--- src/rtl/ps2_scancode_rx_pkg.sv ---
// Shared PS/2 receiver definitions: FSM state encoding, prefix bytes,
// frame length, and the colour make codes used by the colour-select stage.
package ps2_scancode_rx_pkg;

  typedef enum logic [2:0] {
    ST_IDLE   = 3'd0,
    ST_DATA   = 3'd1,
    ST_PARITY = 3'd2,
    ST_STOP   = 3'd3,
    ST_DECODE = 3'd4
  } ps2_state_e;

  localparam logic [7:0] PS2_BREAK      = 8'hF0;
  localparam logic [7:0] PS2_EXT        = 8'hE0;
  localparam int         PS2_FRAME_BITS = 11;

  localparam logic [7:0] COL_R = 8'h2D;
  localparam logic [7:0] COL_G = 8'h34;
  localparam logic [7:0] COL_B = 8'h32;
  localparam logic [7:0] COL_W = 8'h1D;

  // Odd parity holds when the data byte plus the parity bit has an odd number of ones.
  function automatic logic odd_parity_ok(input logic [7:0] b, input logic p);
    return ^{b, p};
  endfunction

endpackage

--- src/rtl/ps2_scancode_rx_edge_filter.sv ---
// Input conditioning for the PS/2 pins: 2-FF synchronisers on clock and
// data, a FILTER_LEN-sample glitch filter on the clock, and a one-cycle
// pulse on each filtered 1->0 transition of the clock.
module ps2_scancode_rx_edge_filter #(
  parameter int FILTER_LEN = 8
) (
  input  logic clk_i,
  input  logic rst_i,
  input  logic ps2_clk_i,
  input  logic ps2_data_i,
  output logic data_s_o,
  output logic fall_o
);

  localparam int             CW         = (FILTER_LEN > 1) ? $clog2(FILTER_LEN) : 1;
  localparam logic [CW-1:0]  CNT_RELOAD = CW'(FILTER_LEN - 1);

  logic [1:0]    clk_sync_q;
  logic [1:0]    data_sync_q;
  logic          filt_q, filt_d;
  logic [CW-1:0] cnt_q, cnt_d;
  logic          fall_q, fall_d;

  // Two-stage synchronisers; idle bus level is high on both pins.
  always_ff @(posedge clk_i or posedge rst_i) begin
    if (rst_i) begin
      clk_sync_q  <= 2'b11;
      data_sync_q <= 2'b11;
    end else begin
      clk_sync_q  <= {clk_sync_q[0], ps2_clk_i};
      data_sync_q <= {data_sync_q[0], ps2_data_i};
    end
  end

  // Down-counter runs while the synchronised clock disagrees with the filtered
  // level; the level only flips on the FILTER_LEN-th consecutive disagreeing sample.
  always_comb begin
    filt_d = filt_q;
    cnt_d  = CNT_RELOAD;
    if (clk_sync_q[1] != filt_q) begin
      if (cnt_q == '0) begin
        filt_d = clk_sync_q[1];
      end else begin
        cnt_d = cnt_q - 1'b1;
      end
    end
    fall_d = filt_q & ~filt_d;
  end

  // Filter state and registered fall pulse.
  always_ff @(posedge clk_i or posedge rst_i) begin
    if (rst_i) begin
      filt_q <= 1'b1;
      cnt_q  <= CNT_RELOAD;
      fall_q <= 1'b0;
    end else begin
      filt_q <= filt_d;
      cnt_q  <= cnt_d;
      fall_q <= fall_d;
    end
  end

  assign data_s_o = data_sync_q[1];
  assign fall_o   = fall_q;

endmodule

--- src/rtl/ps2_scancode_rx.sv ---
// PS/2 keyboard scancode receiver. Assembles 11-bit frames, strips F0
// (break) and E0 (extended) prefixes and presents each make code with a
// one-cycle valid strobe. Build option: PS2_PARITY_CHECK_EN enables odd
// parity checking; without it the parity bit is sampled and discarded.
//
//  state     | meaning
//  ----------+--------------------------------------------------------
//  ST_IDLE   | waiting for a start bit (fall with data low)
//  ST_DATA   | shifting in 8 data bits, LSB first
//  ST_PARITY | sampling the parity bit
//  ST_STOP   | checking stop bit (and parity); result registered here
//  ST_DECODE | one cycle in which the registered result is presented
module ps2_scancode_rx
  import ps2_scancode_rx_pkg::*;
#(
  parameter int FILTER_LEN  = 8,
  parameter int TIMEOUT_CYC = 50000
) (
  input  logic       Pixelclock,
  input  logic       reset,
  input  logic       ps2_clk,
  input  logic       ps2_data,
  output logic [7:0] scancode,
  output logic       scancode_valid,
  output logic       scancode_ext,
  output logic       frame_err
);

  localparam int            TW         = $clog2(TIMEOUT_CYC + 1);
  localparam logic [TW-1:0] TMO_RELOAD = TW'(TIMEOUT_CYC - 1);

  logic       data_s;
  logic       fall;

  ps2_state_e state_q, state_d;
  logic [2:0] bit_cnt_q, bit_cnt_d;
  logic [7:0] shift_q, shift_d;
  logic       brk_q, brk_d;
  logic       ext_q, ext_d;
  logic [TW-1:0] tmo_q, tmo_d;
  logic [7:0] code_q, code_d;
  logic       code_ext_q, code_ext_d;
  logic       valid_q, valid_d;
  logic       err_q, err_d;
  logic       par_ok;
  logic       active;
  logic       timeout;

`ifdef PS2_PARITY_CHECK_EN
  logic       par_q, par_d;
`endif

  ps2_scancode_rx_edge_filter #(
    .FILTER_LEN (FILTER_LEN)
  ) u_edge_filter (
    .clk_i      (Pixelclock),
    .rst_i      (reset),
    .ps2_clk_i  (ps2_clk),
    .ps2_data_i (ps2_data),
    .data_s_o   (data_s),
    .fall_o     (fall)
  );

`ifdef PS2_PARITY_CHECK_EN
  assign par_ok = odd_parity_ok(shift_q, par_q);
`else
  assign par_ok = 1'b1;
`endif

  assign active  = (state_q == ST_DATA) || (state_q == ST_PARITY) || (state_q == ST_STOP);
  // A fall in the same cycle as terminal count takes priority over the abort.
  assign timeout = active && !fall && (tmo_q == '0);

  // Next-state, datapath and output decode. The decode result is registered on
  // the stop-bit fall so scancode and its strobe appear together one cycle later.
  always_comb begin
    state_d    = state_q;
    bit_cnt_d  = bit_cnt_q;
    shift_d    = shift_q;
    brk_d      = brk_q;
    ext_d      = ext_q;
    tmo_d      = tmo_q;
    code_d     = code_q;
    code_ext_d = code_ext_q;
    valid_d    = 1'b0;
    err_d      = 1'b0;
`ifdef PS2_PARITY_CHECK_EN
    par_d      = par_q;
`endif

    if ((state_q == ST_IDLE) || fall) begin
      tmo_d = TMO_RELOAD;
    end else if (tmo_q != '0) begin
      tmo_d = tmo_q - 1'b1;
    end

    case (state_q)
      ST_IDLE: begin
        if (fall && !data_s) begin
          state_d   = ST_DATA;
          bit_cnt_d = '0;
        end
      end
      ST_DATA: begin
        if (fall) begin
          shift_d = {data_s, shift_q[7:1]};
          if (bit_cnt_q == 3'd7) begin
            bit_cnt_d = '0;
            state_d   = ST_PARITY;
          end else begin
            bit_cnt_d = bit_cnt_q + 3'd1;
          end
        end
      end
      ST_PARITY: begin
        if (fall) begin
`ifdef PS2_PARITY_CHECK_EN
          par_d   = data_s;
`endif
          state_d = ST_STOP;
        end
      end
      ST_STOP: begin
        if (fall) begin
          if (data_s && par_ok) begin
            state_d = ST_DECODE;
            if (shift_q == PS2_BREAK) begin
              brk_d = 1'b1;
            end else if (shift_q == PS2_EXT) begin
              ext_d = 1'b1;
            end else if (brk_q) begin
              brk_d = 1'b0;
              ext_d = 1'b0;
            end else begin
              code_d     = shift_q;
              code_ext_d = ext_q;
              valid_d    = 1'b1;
              ext_d      = 1'b0;
            end
          end else begin
            err_d   = 1'b1;
            brk_d   = 1'b0;
            ext_d   = 1'b0;
            state_d = ST_IDLE;
          end
        end
      end
      ST_DECODE: begin
        state_d = ST_IDLE;
      end
      default: begin
        state_d = ST_IDLE;
      end
    endcase

    if (timeout) begin
      err_d     = 1'b1;
      bit_cnt_d = '0;
      shift_d   = '0;
      brk_d     = 1'b0;
      ext_d     = 1'b0;
      state_d   = ST_IDLE;
    end
  end

  // State, datapath and output registers.
  always_ff @(posedge Pixelclock or posedge reset) begin
    if (reset) begin
      state_q    <= ST_IDLE;
      bit_cnt_q  <= '0;
      shift_q    <= '0;
      brk_q      <= 1'b0;
      ext_q      <= 1'b0;
      tmo_q      <= TMO_RELOAD;
      code_q     <= 8'h00;
      code_ext_q <= 1'b0;
      valid_q    <= 1'b0;
      err_q      <= 1'b0;
`ifdef PS2_PARITY_CHECK_EN
      par_q      <= 1'b0;
`endif
    end else begin
      state_q    <= state_d;
      bit_cnt_q  <= bit_cnt_d;
      shift_q    <= shift_d;
      brk_q      <= brk_d;
      ext_q      <= ext_d;
      tmo_q      <= tmo_d;
      code_q     <= code_d;
      code_ext_q <= code_ext_d;
      valid_q    <= valid_d;
      err_q      <= err_d;
`ifdef PS2_PARITY_CHECK_EN
      par_q      <= par_d;
`endif
    end
  end

  assign scancode       = code_q;
  assign scancode_valid = valid_q;
  assign scancode_ext   = code_ext_q;
  assign frame_err      = err_q;

endmodule

--- config.mk ---
export PLATFORM = asap7
export DESIGN_NAME = ps2_scancode_rx
export DESIGN_NICKNAME = d
export VERILOG_FILES = /design/src/rtl/ps2_scancode_rx_pkg.sv /design/src/rtl/ps2_scancode_rx_edge_filter.sv /design/src/rtl/ps2_scancode_rx.sv
export SDC_FILE = /design/constraint.sdc
export NUM_CORES = 1
export LEC_CHECK = 0
export BUFFER_PORTS_ARGS = -buffer_cell BUFx2_ASAP7_75t_R
export CORE_UTILIZATION = 50
export CORNER = BC
export CTS_CLUSTER_SIZE = 10
export DETAILED_ROUTE_END_ITERATION = 8
export PLACE_DENSITY = 0.69
export SLEW_MARGIN = 20
export SYNTH_ARGS = -nofsm -noshare
export SYNTH_HDL_FRONTEND = slang
export SYNTH_SLANG_ARGS = --single-unit
--- constraint.sdc ---
# times in ps, capacitances in fF
create_clock -name Pixelclock -period 270 [get_ports Pixelclock]
set_input_delay 13.5 -clock Pixelclock [delete_from_list [all_inputs] [get_ports Pixelclock]]
set_output_delay 13.5 -clock Pixelclock [all_outputs]
set_load 5 [all_outputs]
==> run_results.csv, run 1 <==
group,metric,value,unit
status,run_status,"finished, final reports clean",
clock_network,cts_made_buffers,5,
worst_setup_path,worst-path-max-fanout,12,
place,place_area,42.0,um^2
routing,m3_wirelength,250,um
global_routing,grt_pass1_vias,2045,
synth,synth_area_leader_cell,"DFFASRHQNx1_ASAP7_75t_R",
worst_setup_path,reg2regPathDepth,5,
timing,max_freq,4.65,GHz
floorplanning,floorplan.initialDensity,0.520,
global_routing,maximum_number_of_pins_on_one_net_before_global_route_repair,53,
worst_setup_path,rr_endpoint,"scancode[1]$_DFFE_PP0P_",
floorplanning,floorplan.rows,31,
worst_setup_path,critPathKind,"reg2reg",
worst_setup_path,ff2ff_setup_slack,55,ps
routing,drtPass1Iterations,3,
worst_setup_path,category_of_cells_accounting_for_the_largest_share_of_critical_path_delay,"simple AND/OR/NAND/NOR gates",
synth,yosysWarningCount,1,
timing,finalSetupViolCount,0,
floorplanning,die_outline_area,114,um^2
place,port-buffer-count,14,
cells_and_area,area_taken_by_multi_input_logic_gates,15.8,um^2
cells_and_area,fillerInstances,401,
routing,vias_per_cell,5.89,
worst_setup_path,critPathRequiredTime,299,ps
worst_setup_path,crit_buf_inv,1,
timing,finalCriticalPeriod,215,ps
timing,period_share,0.797,
worst_setup_path,crit_path_frequent_cell,"OR4x1_ASAP7_75t_R",
clock_network,worst_skew_pair_later_pin_latency,43,ps
worst_setup_path,critical_path.slowest_cell,"DFFASRHQNx1_ASAP7_75t_R",
place,dp.final_hpwl,358,um
place,routabilityCongestion,0.496,
clock_network,cts.root.buffer_cell,"BUFx2_ASAP7_75t_R",
routing,drt_iter0_markers,72,
worst_setup_path,timing.critical_path.cells,"INVx2 -> OR4x1 -> OR4x1 -> AND2x2 -> AOI21x1",
timing,max_slew_headroom_at_the_worst_pin,0.576,
global_routing,global_route_usage_over_all_layers,0.0613,
routing,ant_nets,0,
timing,finalHoldViolations,0,
timing,timing_worst_slew_pin_value,136,ps
floorplanning,die_height,10.7,um
power_and_ir_drop,power-per-cell-area,9320,nW/um^2
timing,grt_setup_unrepaired,"false",
clock_network,path_clk_slew,36,ps
worst_setup_path,worstPathArrival,244,ps
synth,synth_cells,233,
cells_and_area,seqCellArea,19.7,um^2
worst_setup_path,setup.worst_path.end,"scancode[1]$_DFFE_PP0P_",
synth,synth.avg_cell_area,0.162,um^2
routing,finalWirelength,515,um
power_and_ir_drop,worst_ir_drop_vdd,2.79,mV
synth,synth.cell_area,37.6,um^2
cells_and_area,diodes,0,
global_routing,overflow,0,
routing,routedWlPerCell,1.40,um
routing,wl_m4,39,um
floorplanning,chipWidth,10.7,um
synth,yosys.cell_types.count,32,
floorplanning,floorplan.io_pins,15,
routing,total_number_of_vias,2173,
synth,synth_comb_area_leader,"simple AND/OR/NAND/NOR gates",
timing,final.setup.tns,0,ps
worst_setup_path,startpoint,"state_q[2]$_DFFE_PP0P_",
synth,ys_seq_area_frac,0.524,
clock_network,clock_sink_count,52,
synth,synth-seq-cells,52,
cells_and_area,nets_finish,310,
clock_network,cts.path.max_buffers,2,
routing,wirelength_m2,218,um
hold_path,hp-class,"in2async",
cells_and_area,area_growth,15.0,%
synth,synth.top_cell.area_share,0.524,
synth,yosys-top-cells-area,"DFFASRHQNx1_ASAP7_75t_R 52%, AND2x2_ASAP7_75t_R 4.9%, AOI211x1_ASAP7_75t_R 3.7%, XNOR2x2_ASAP7_75t_R 3.4%, NOR2x1_ASAP7_75t_R 3.0%",
synth,synth_simple_gate_area_share,0.227,
synth,post_synth_xor_area_fraction,0.0639,
routing,post-route-drc-count,0,
clock_network,htree_levels,2,
clock_network,clock_tree_from_tritoncts,"built",
worst_setup_path,worst-path-stages,5,
worst_setup_path,start_kind,"flip-flop",
power_and_ir_drop,leakage_power_of_the_design,20.7,nW
worst_setup_path,r2r_start,"state_q[2]$_DFFE_PP0P_",
synth,synth_compound_gate_area_share,0.130,
cells_and_area,final_layout_size_suffix_gt1_frac,0.349,
timing,clock-skew-final,5.50,ps
job,max-cap-violations,0,
cells_and_area,commonest_non_fill_non_tap_cells_in_the_layout,"52 x DFFASRHQNx1_ASAP7_75t_R, 52 x TIEHIx1_ASAP7_75t_R, 27 x BUFx2_ASAP7_75t_R",
timing,min_hold_slack,0.630,ps
cells_and_area,final_area,43.3,um^2
timing,final-max-slew-violation-count,0,
global_routing,grt_pass1_wl,918,um
worst_setup_path,timing.critical_path.to_type,"flip-flop",
floorplanning,fp.coreArea,72.3,um^2
worst_setup_path,longest_individual_stage_delay_on_the_worst_path,68,ps
synth,yosys.area_share.adder,0,
[metrics by stage]
stage / instances / setup WS (ps) / utilization / power [mW]
after global routing: 369 / 50.1 / 0.598 / 0.417
after global placement: 353 / 60.4 / 0.580 / 0.263
after CTS: 367 / 57.1 / 0.596 / 0.406
after detailed placement: 353 / 62.6 / 0.580 / 0.264
after floorplan: 284 / 84.9 / - / 0.259
final: 369 / 54.9 / 0.598 / 0.403
[routing by layer]
layer  up-vias  part of all wire  track usage
M1         865                 -            -
M2        1218              0.42        0.147
M3          84              0.49        0.121
M4           6             0.076       0.0198
M5           0             0.012       0.0128
M6           0                 0            0
M7           -                 0            0
[worst min-delay path by stage]
stage	start	endpoint	slack, ps	cells past startpoint
after CTS	ps2_data	u_edge_filter.data_sync_q[0]$_DFF_PP1_	0.002	4
after detailed placement	ps2_data	u_edge_filter.data_sync_q[0]$_DFF_PP1_	15	1
after floorplan	ps2_clk	u_edge_filter.clk_sync_q[0]$_DFF_PP1_	4	0
after global placement	ps2_data	u_edge_filter.data_sync_q[0]$_DFF_PP1_	15	1
after global routing	reset	tmo_q[12]$_DFFE_PP0P_	6	3
final	reset	tmo_q[12]$_DFFE_PP0P_	0.6	3
[report_power, final]
| group | total [mW] | switching, mW | leakage [nW] | internal [mW] |
|---|---|---|---|---|
| Combinational | 0.0513 | 0.0239 | 14.6 | 0.0274 |
| Sequential | 0.209 | 0.00914 | 5.61 | 0.200 |
| Clock | 0.143 | 0.0955 | 0.500 | 0.0476 |
| Total | 0.403 | 0.129 | 20.7 | 0.275 |
[kinds of logic (layout without fill, tap and decap cells)]
family,after synthesis,count (layout)
compound gates,40,40
xor+xnor,15,15
buf+inv,35,58
flops,52,52
other cells,1,52
simple gates,90,90
[synthesized netlist by cell type, drive strengths merged]
cell	n
BUF	8
TIEHI	1
AOI21	9
XOR2	7
AOI211	8
OAI21	3
XNOR2	8
NOR2	14
AND4	12
OR3	3
OA21	10
AND5	2
OR2	11
AND3	11
AO221	1
NAND3	1
OA211	4
AND2	22
NAND2	9
DFFASRHQN	52
OR4	5
INV	27
AO21	5
[state kept, by name, summed over array words and instances (netlist names), 2 cells and up]
name and count:
shift_q 8, bit_cnt_q 3, state_q 3, tmo_q 16, scancode 8, u_edge_filter.data_sync_q 2, u_edge_filter.clk_sync_q 2, u_edge_filter.cnt_q 3
[final cells by class]
cell class / count / share of cell area
clock buffer: 6 / 0.0125
clock inverter: 2 / 0.00404
inverter: 27 / 0.0280
multi-input combinational: 145 / 0.366
sequential: 52 / 0.456
tap: 62 / 0.0418
tie: 52 / 0.0526
timing repair buffer: 23 / 0.0391
[tightest hold or removal path, stage by stage]
cell and delay (ps):
BUFx2_ASAP7_75t_R 10, INVx1_ASAP7_75t_R 5, BUFx3_ASAP7_75t_R 46
[what timing repair did]
action                    4_1_cts  5_1_grt
hold buffers                    6        2
resized for setup               0        0
setup buffers                   0        0
hold endpoints to repair        2        2
No activity file was read; power rests on OpenSTA's default activity.
==> inputs of run 2 (changes only) <==
--- a/config.mk
+++ b/config.mk
@@ -5,6 +5,7 @@
 export SDC_FILE = /design/constraint.sdc
 export NUM_CORES = 1
 export LEC_CHECK = 0
+export ABC_AREA = 1
 export BUFFER_PORTS_ARGS = -buffer_cell BUFx2_ASAP7_75t_R
 export CORE_UTILIZATION = 50
 export CORNER = BC
==> constraint.sdc (replaced) <==
# times in ps, capacitances in fF
create_clock -name Pixelclock -period 210 [get_ports Pixelclock]
set_input_delay 10.5 -clock Pixelclock [delete_from_list [all_inputs] [get_ports Pixelclock]]
set_output_delay 10.5 -clock Pixelclock [all_outputs]
set_load 5 [all_outputs]
==> run_results.csv, run 2 <==
group,metric,value,unit
worst_setup_path,crit_buf_inv,1,
worst_setup_path,worstPathArrival,231,ps
clock_network,clock_sink_count,52,
job,max-cap-violations,0,
cells_and_area,diodes,0,
clock_network,cts_made_buffers,5,
power_and_ir_drop,leakage_power_of_the_design,23.5,nW
timing,max_freq,4.94,GHz
worst_setup_path,crit_path_frequent_cell,"NAND2x1_ASAP7_75t_R",
worst_setup_path,setup.worst_path.end,"tmo_q[11]$_DFFE_PP0P_",
worst_setup_path,startpoint,"tmo_q[5]$_DFFE_PP0P_",
worst_setup_path,timing.critical_path.to_type,"flip-flop",
routing,post-route-drc-count,0,
global_routing,global_route_usage_over_all_layers,0.0624,
timing,grt_setup_unrepaired,"false",
clock_network,path_clk_slew,32,ps
timing,finalCriticalPeriod,202,ps
worst_setup_path,r2r_start,"tmo_q[5]$_DFFE_PP0P_",
place,place_area,45.8,um^2
place,port-buffer-count,14,
worst_setup_path,rr_endpoint,"tmo_q[11]$_DFFE_PP0P_",
global_routing,grt_pass1_wl,993,um
routing,total_number_of_vias,2485,
worst_setup_path,start_kind,"flip-flop",
synth,synth-seq-cells,52,
routing,finalWirelength,577,um
synth,synth.top_cell.area_share,0.499,
synth,synth.cell_area,39.5,um^2
synth,synth_area_leader_cell,"DFFASRHQNx1_ASAP7_75t_R",
floorplanning,floorplan.initialDensity,0.516,
cells_and_area,final_layout_size_suffix_gt1_frac,0.228,
routing,ant_nets,0,
worst_setup_path,critPathRequiredTime,239,ps
routing,drt_iter0_markers,131,
global_routing,overflow,0,
power_and_ir_drop,p_int,0.546,mW
place,dp.final_hpwl,434,um
floorplanning,floorplan.io_pins,15,
power_and_ir_drop,power-per-cell-area,19100,nW/um^2
worst_setup_path,category_of_cells_accounting_for_the_largest_share_of_critical_path_delay,"simple AND/OR/NAND/NOR gates",
power_and_ir_drop,seq_power_share,0.365,
power_and_ir_drop,clock_power_share,0.255,
clock_network,worst_skew_pair_later_pin_latency,42,ps
cells_and_area,area_growth,20.8,%
timing,final.setup.tns,0,ps
floorplanning,chipWidth,10.9,um
timing,final-max-slew-violation-count,0,
cells_and_area,nets_finish,367,
routing,drtPass1Iterations,4,
cells_and_area,commonest_non_fill_non_tap_cells_in_the_layout,"52 x DFFASRHQNx1_ASAP7_75t_R, 52 x TIEHIx1_ASAP7_75t_R, 43 x INVx1_ASAP7_75t_R",
timing,finalHoldViolations,0,
worst_setup_path,reg2regPathDepth,8,
worst_setup_path,worst-path-stages,8,
synth,synth-main-ff-cell,"DFFASRHQNx1_ASAP7_75t_R",
clock_network,clock_tree_from_tritoncts,"built",
synth,yosys-top-cells-area,"DFFASRHQNx1_ASAP7_75t_R 50%, OAI21x1_ASAP7_75t_R 7.7%, NAND2x1_ASAP7_75t_R 7.3%, INVx1_ASAP7_75t_R 4.8%, NOR2x1_ASAP7_75t_R 4.0%",
timing,period_share,0.963,
synth,synth_commonest_cells,"52 x DFFASRHQNx1_ASAP7_75t_R, 43 x INVx1_ASAP7_75t_R, 33 x NAND2x1_ASAP7_75t_R",
power_and_ir_drop,swShare,0.402,
place,routabilityCongestion,0.535,
synth,ys_seq_area_frac,0.499,
worst_setup_path,critPathKind,"reg2reg",
cells_and_area,largest_register_ffs,16,
power_and_ir_drop,power_switching,0.367,mW
synth,synthMostInstantiatedCell,"DFFASRHQNx1_ASAP7_75t_R",
power_and_ir_drop,combinationalPowerShare,0.380,
clock_network,cts.path.max_buffers,2,
timing,finalSetupViolCount,0,
worst_setup_path,critical_path.slowest_cell,"DFFASRHQNx1_ASAP7_75t_R",
worst_setup_path,worst-path-max-fanout,5,
synth,yosysWarningCount,1,
status,run_status,"finished, final reports clean",
cells_and_area,fillerInstances,414,
floorplanning,die_outline_area,119,um^2
floorplanning,floorplan.rows,32,
power_and_ir_drop,worst_ir_drop_vdd,6.02,mV
synth,synth.avg_cell_area,0.148,um^2
floorplanning,die_height,10.9,um
clock_network,htree_levels,2,
cells_and_area,regMostFlops,"tmo_q",
floorplanning,fp.coreArea,76.5,um^2
routing,vias_per_cell,5.81,
hold_path,hp-class,"in2async",
global_routing,grt_pass1_vias,2264,
synth,async_flop_share,1.00,
worst_setup_path,ff2ff_setup_slack,8,ps
timing,timing_worst_slew_pin_value,116,ps
cells_and_area,final_area,47.7,um^2
timing,clock-skew-final,4.49,ps
worst_setup_path,timing.critical_path.cells,"NAND2x1 -> NOR2x1 -> NAND2x2 -> BUFx3 -> NOR3x1 -> NAND2x1 -> OR2x2 -> AND3x1",
clock_network,cts.root.buffer_cell,"BUFx2_ASAP7_75t_R",
synth,synth_cells,267,
worst_setup_path,longest_individual_stage_delay_on_the_worst_path,53,ps
timing,max_slew_headroom_at_the_worst_pin,0.637,
synth,yosys.cell_types.count,29,
routing,routedWlPerCell,1.35,um
global_routing,maximum_number_of_pins_on_one_net_before_global_route_repair,53,
clock_network,post_cts_resize_count,0,
-- run 2: cell type report --
class / instances / area (um^2) / area share
sequential: 52 / 19.7 / 0.413
tie: 52 / 2.27 / 0.0477
tap: 64 / 1.87 / 0.0391
inverter: 45 / 2.03 / 0.0425
multi-input combinational: 167 / 17.5 / 0.368
clock buffer: 8 / 1.01 / 0.0211
timing repair buffer: 40 / 3.27 / 0.0685
-- run 2: worst min path at each step --
stage                         from                                     end  slack (ps)  cells after the start
after floorplan            ps2_clk   u_edge_filter.clk_sync_q[0]$_DFF_PP1_         0.5                      0
after global placement    ps2_data  u_edge_filter.data_sync_q[0]$_DFF_PP1_          12                      1
after detailed placement  ps2_data  u_edge_filter.data_sync_q[0]$_DFF_PP1_          12                      1
after CTS                    reset                scancode_valid$_DFF_PP0_           1                      4
after global routing       ps2_clk   u_edge_filter.clk_sync_q[0]$_DFF_PP1_           9                      5
final                        reset                scancode_valid$_DFF_PP0_           4                      5
-- run 2: metal layers --
metal | routed length [um] | up-vias | global-route usage
M7 | 0 | - | 0
M6 | 0 | 0 | 0
M5 | 9 | 0 | 0.0153
M4 | 33 | 11 | 0.0157
M3 | 294 | 80 | 0.122
M2 | 239 | 1401 | 0.152
M1 | - | 993 | -
-- run 2: cells by family after synthesis --
| kind of cell | after synthesis | share of synthesized area |
|---|---|---|
| compound gates | 62 | 0.174 |
| xor+xnor | 4 | 0.0162 |
| simple gates | 101 | 0.254 |
| buf+inv | 47 | 0.0554 |
| flops | 52 | 0.499 |
| other cells | 1 | 0.00111 |
-- run 2: through the flow --
| step | utilization | instances | hold slack (ps) | setup WS [ps] | total power, mW |
|---|---|---|---|---|---|
| floorplan | - | 318 | 0.528 | 6.81 | 0.635 |
| global placement | 0.598 | 408 | 11.6 | 11.8 | 0.677 |
| detailed placement | 0.598 | 408 | 11.7 | 10.6 | 0.679 |
| CTS | 0.620 | 425 | 1.04 | 4.97 | 0.913 |
| global route | 0.623 | 428 | 8.71 | 0.661 | 0.946 |
| finish | 0.623 | 428 | 4.20 | 7.70 | 0.913 |
-- run 2: power by group through the flow --
stage	registers (mW)	logic, mW	clock network, mW
5_1_grt	0.336	0.363	0.247
3_5_place_dp	0.342	0.337	0
6_report	0.333	0.347	0.233
3_3_place_gp	0.342	0.336	0
2_1_floorplan	0.339	0.296	0
4_1_cts	0.334	0.341	0.237
-- run 2: repair_timing --
action | 4_1_cts | 5_1_grt
hold buffers | 9 | 1
endpoints found under the setup margin | 0 | 3
hold endpoints to repair | 41 | 9
setup buffers | 0 | 2
-- run 2: tightest hold or removal path: cells and delay by family --
family | cells | cell delay (ps)
buffers and inverters | 5 | 62
==> inputs of run 3 (changes only) <==
--- a/config.mk
+++ b/config.mk
@@ -5,7 +5,6 @@
 export SDC_FILE = /design/constraint.sdc
 export NUM_CORES = 1
 export LEC_CHECK = 0
-export ABC_AREA = 1
 export BUFFER_PORTS_ARGS = -buffer_cell BUFx2_ASAP7_75t_R
 export CORE_UTILIZATION = 50
 export CORNER = BC
==> run_results.csv, run 3 (synthesis gave the netlist of run 1 again) <==
group,metric,value,unit
status,run_status,"finished, final reports clean",
clock_network,cts_made_buffers,5,
routing,drt_iter0_markers,73,
worst_setup_path,start_kind,"flip-flop",
place,placed_cells,365,
routing,vias_per_cell,5.88,
place,place_ws,14.8,ps
timing,max_slew_headroom_at_the_worst_pin,0.722,
cells_and_area,diodes,0,
routing,post-route-drc-count,0,
place,dp.final_hpwl,392,um
routing,drtPass1Iterations,3,
timing,final.setup.tns,0,ps
clock_network,worst_skew_pair_later_pin_latency,43,ps
cells_and_area,nets_finish,324,
clock_network,post-cts-setup-buffers,0,
power_and_ir_drop,power-per-cell-area,11700,nW/um^2
routing,total_number_of_vias,2253,
floorplanning,chipWidth,10.7,um
power_and_ir_drop,worst_ir_drop_vdd,3.59,mV
hold_path,hp-class,"in2async",
routing,ant_nets,0,
global_routing,overflow,0,
floorplanning,fp.coreArea,72.3,um^2
worst_setup_path,critPathRequiredTime,239,ps
timing,timing_worst_slew_pin_value,88.8,ps
global_routing,grt_pass1_vias,2152,
worst_setup_path,critPathKind,"reg2reg",
worst_setup_path,reg2regPathDepth,4,
floorplanning,floorplan.rows,31,
timing,finalCriticalPeriod,202,ps
floorplanning,floorplan.io_pins,15,
place,port-buffer-count,14,
cells_and_area,area_growth,18.2,%
global_routing,grt_pass1_wl,955,um
cells_and_area,regMostFlops,"tmo_q",
clock_network,clock_tree_from_tritoncts,"built",
global_routing,global_route_usage_over_all_layers,0.0645,
timing,timing.final.ws_setup,7.67,ps
timing,period_share,0.963,
timing,clock-skew-final,4.97,ps
clock_network,path_clk_slew,35,ps
clock_network,cts.root.buffer_cell,"BUFx2_ASAP7_75t_R",
cells_and_area,stdcell_count,383,
routing,routedWlPerCell,1.44,um
cells_and_area,fillerInstances,397,
worst_setup_path,timing.critical_path.to_type,"flip-flop",
worst_setup_path,worst-path-max-fanout,12,
clock_network,clock_sink_count,52,
timing,finalSetupViolCount,0,
worst_setup_path,worstPathArrival,232,ps
floorplanning,die_outline_area,114,um^2
place,routabilityCongestion,0.524,
job,max-cap-violations,0,
power_and_ir_drop,leakage_power_of_the_design,22.5,nW
cells_and_area,commonest_non_fill_non_tap_cells_in_the_layout,"52 x DFFASRHQNx1_ASAP7_75t_R, 52 x TIEHIx1_ASAP7_75t_R, 30 x BUFx2_ASAP7_75t_R",
clock_network,cts.path.max_buffers,2,
clock_network,htree_levels,2,
timing,final-max-slew-violation-count,0,
cells_and_area,final_layout_size_suffix_gt1_frac,0.377,
timing,finalHoldViolations,0,
timing,grt_setup_unrepaired,"false",
global_routing,maximum_number_of_pins_on_one_net_before_global_route_repair,53,
cells_and_area,largest_register_ffs,16,
floorplanning,die_height,10.7,um
floorplanning,floorplan.initialDensity,0.520,
timing,max_freq,4.94,GHz
routing,finalWirelength,550,um
[run 3: cell count changes in the layout (fill, tap and decap cells not counted), sizes merged, moves of 9 or more]
cell / change
INV: -17
NOR2: -9
OAI21: -23
AND2: +14
NAND2: -31
AO21: -10
[run 3: worst max-delay path, stage by stage (launching register included)]
cell	delay, ps
DFFASRHQNx1_ASAP7_75t_R	61
OR4x1_ASAP7_75t_R	36
OR4x1_ASAP7_75t_R	54
AND2x2_ASAP7_75t_R	27
AOI21x1_ASAP7_75t_R	9
[run 3: where the power goes]
group / total (mW) / switching, mW / internal [mW]
clock network: 0.182 / 0.118 / 0.0635
logic: 0.0686 / 0.0318 / 0.0369
registers: 0.268 / 0.0117 / 0.257
total: 0.519 / 0.162 / 0.357
[run 3: path summary, 6_finish.rpt]
kind	from	end	slack, ps
max	state_q[0]$_DFFE_PP0P_	scancode[2]$_DFFE_PP0P_	8
min	reset	u_edge_filter.fall_o$_DFF_PP0_	9
max reg2reg	state_q[0]$_DFFE_PP0P_	scancode[2]$_DFFE_PP0P_	8
min reg2reg	u_edge_filter.data_sync_q[0]$_DFF_PP1_	u_edge_filter.data_sync_q[1]$_DFF_PP1_	32
max in group asynchronous	reset	tmo_q[2]$_DFFE_PP1P_	149
min in group Pixelclock	ps2_clk	u_edge_filter.clk_sync_q[0]$_DFF_PP1_	10
[run 3: per-stage QoR]
stage,power [mW],hold slack (ps),instance area (um^2),utilization
floorplan,0.333,0.528,39.9,-
detailed placement,0.340,11.6,43.1,0.596
global route,0.534,8.22,44.5,0.615
CTS,0.522,9.16,44.5,0.615
finish,0.519,9.32,44.5,0.615
global placement,0.340,11.5,43.1,0.596
[run 3: routing by layer]
metal / GRT usage / wire, um
M2: 0.148 / 227
M3: 0.131 / 274
M4: 0.0206 / 40
M5: 0.0165 / 8
M6: 0 / 0
M7: 0 / 0
[run 3: layout make-up]
class                      instances  area (um^2)  area share
tap                               62         1.81      0.0406
timing repair buffer              37         2.95      0.0662
inverter                          27         1.21      0.0272
tie                               52         2.27      0.0511
multi-input combinational        145         15.8       0.356
sequential                        52         19.7       0.443
clock inverter                     1       0.0875     0.00197
clock buffer                       7        0.612      0.0138
[run 3: repair_timing]
item	4_1_cts	5_1_grt
gates resized for setup	0	0
hold buffers	10	0
endpoints found under the hold margin	48	0
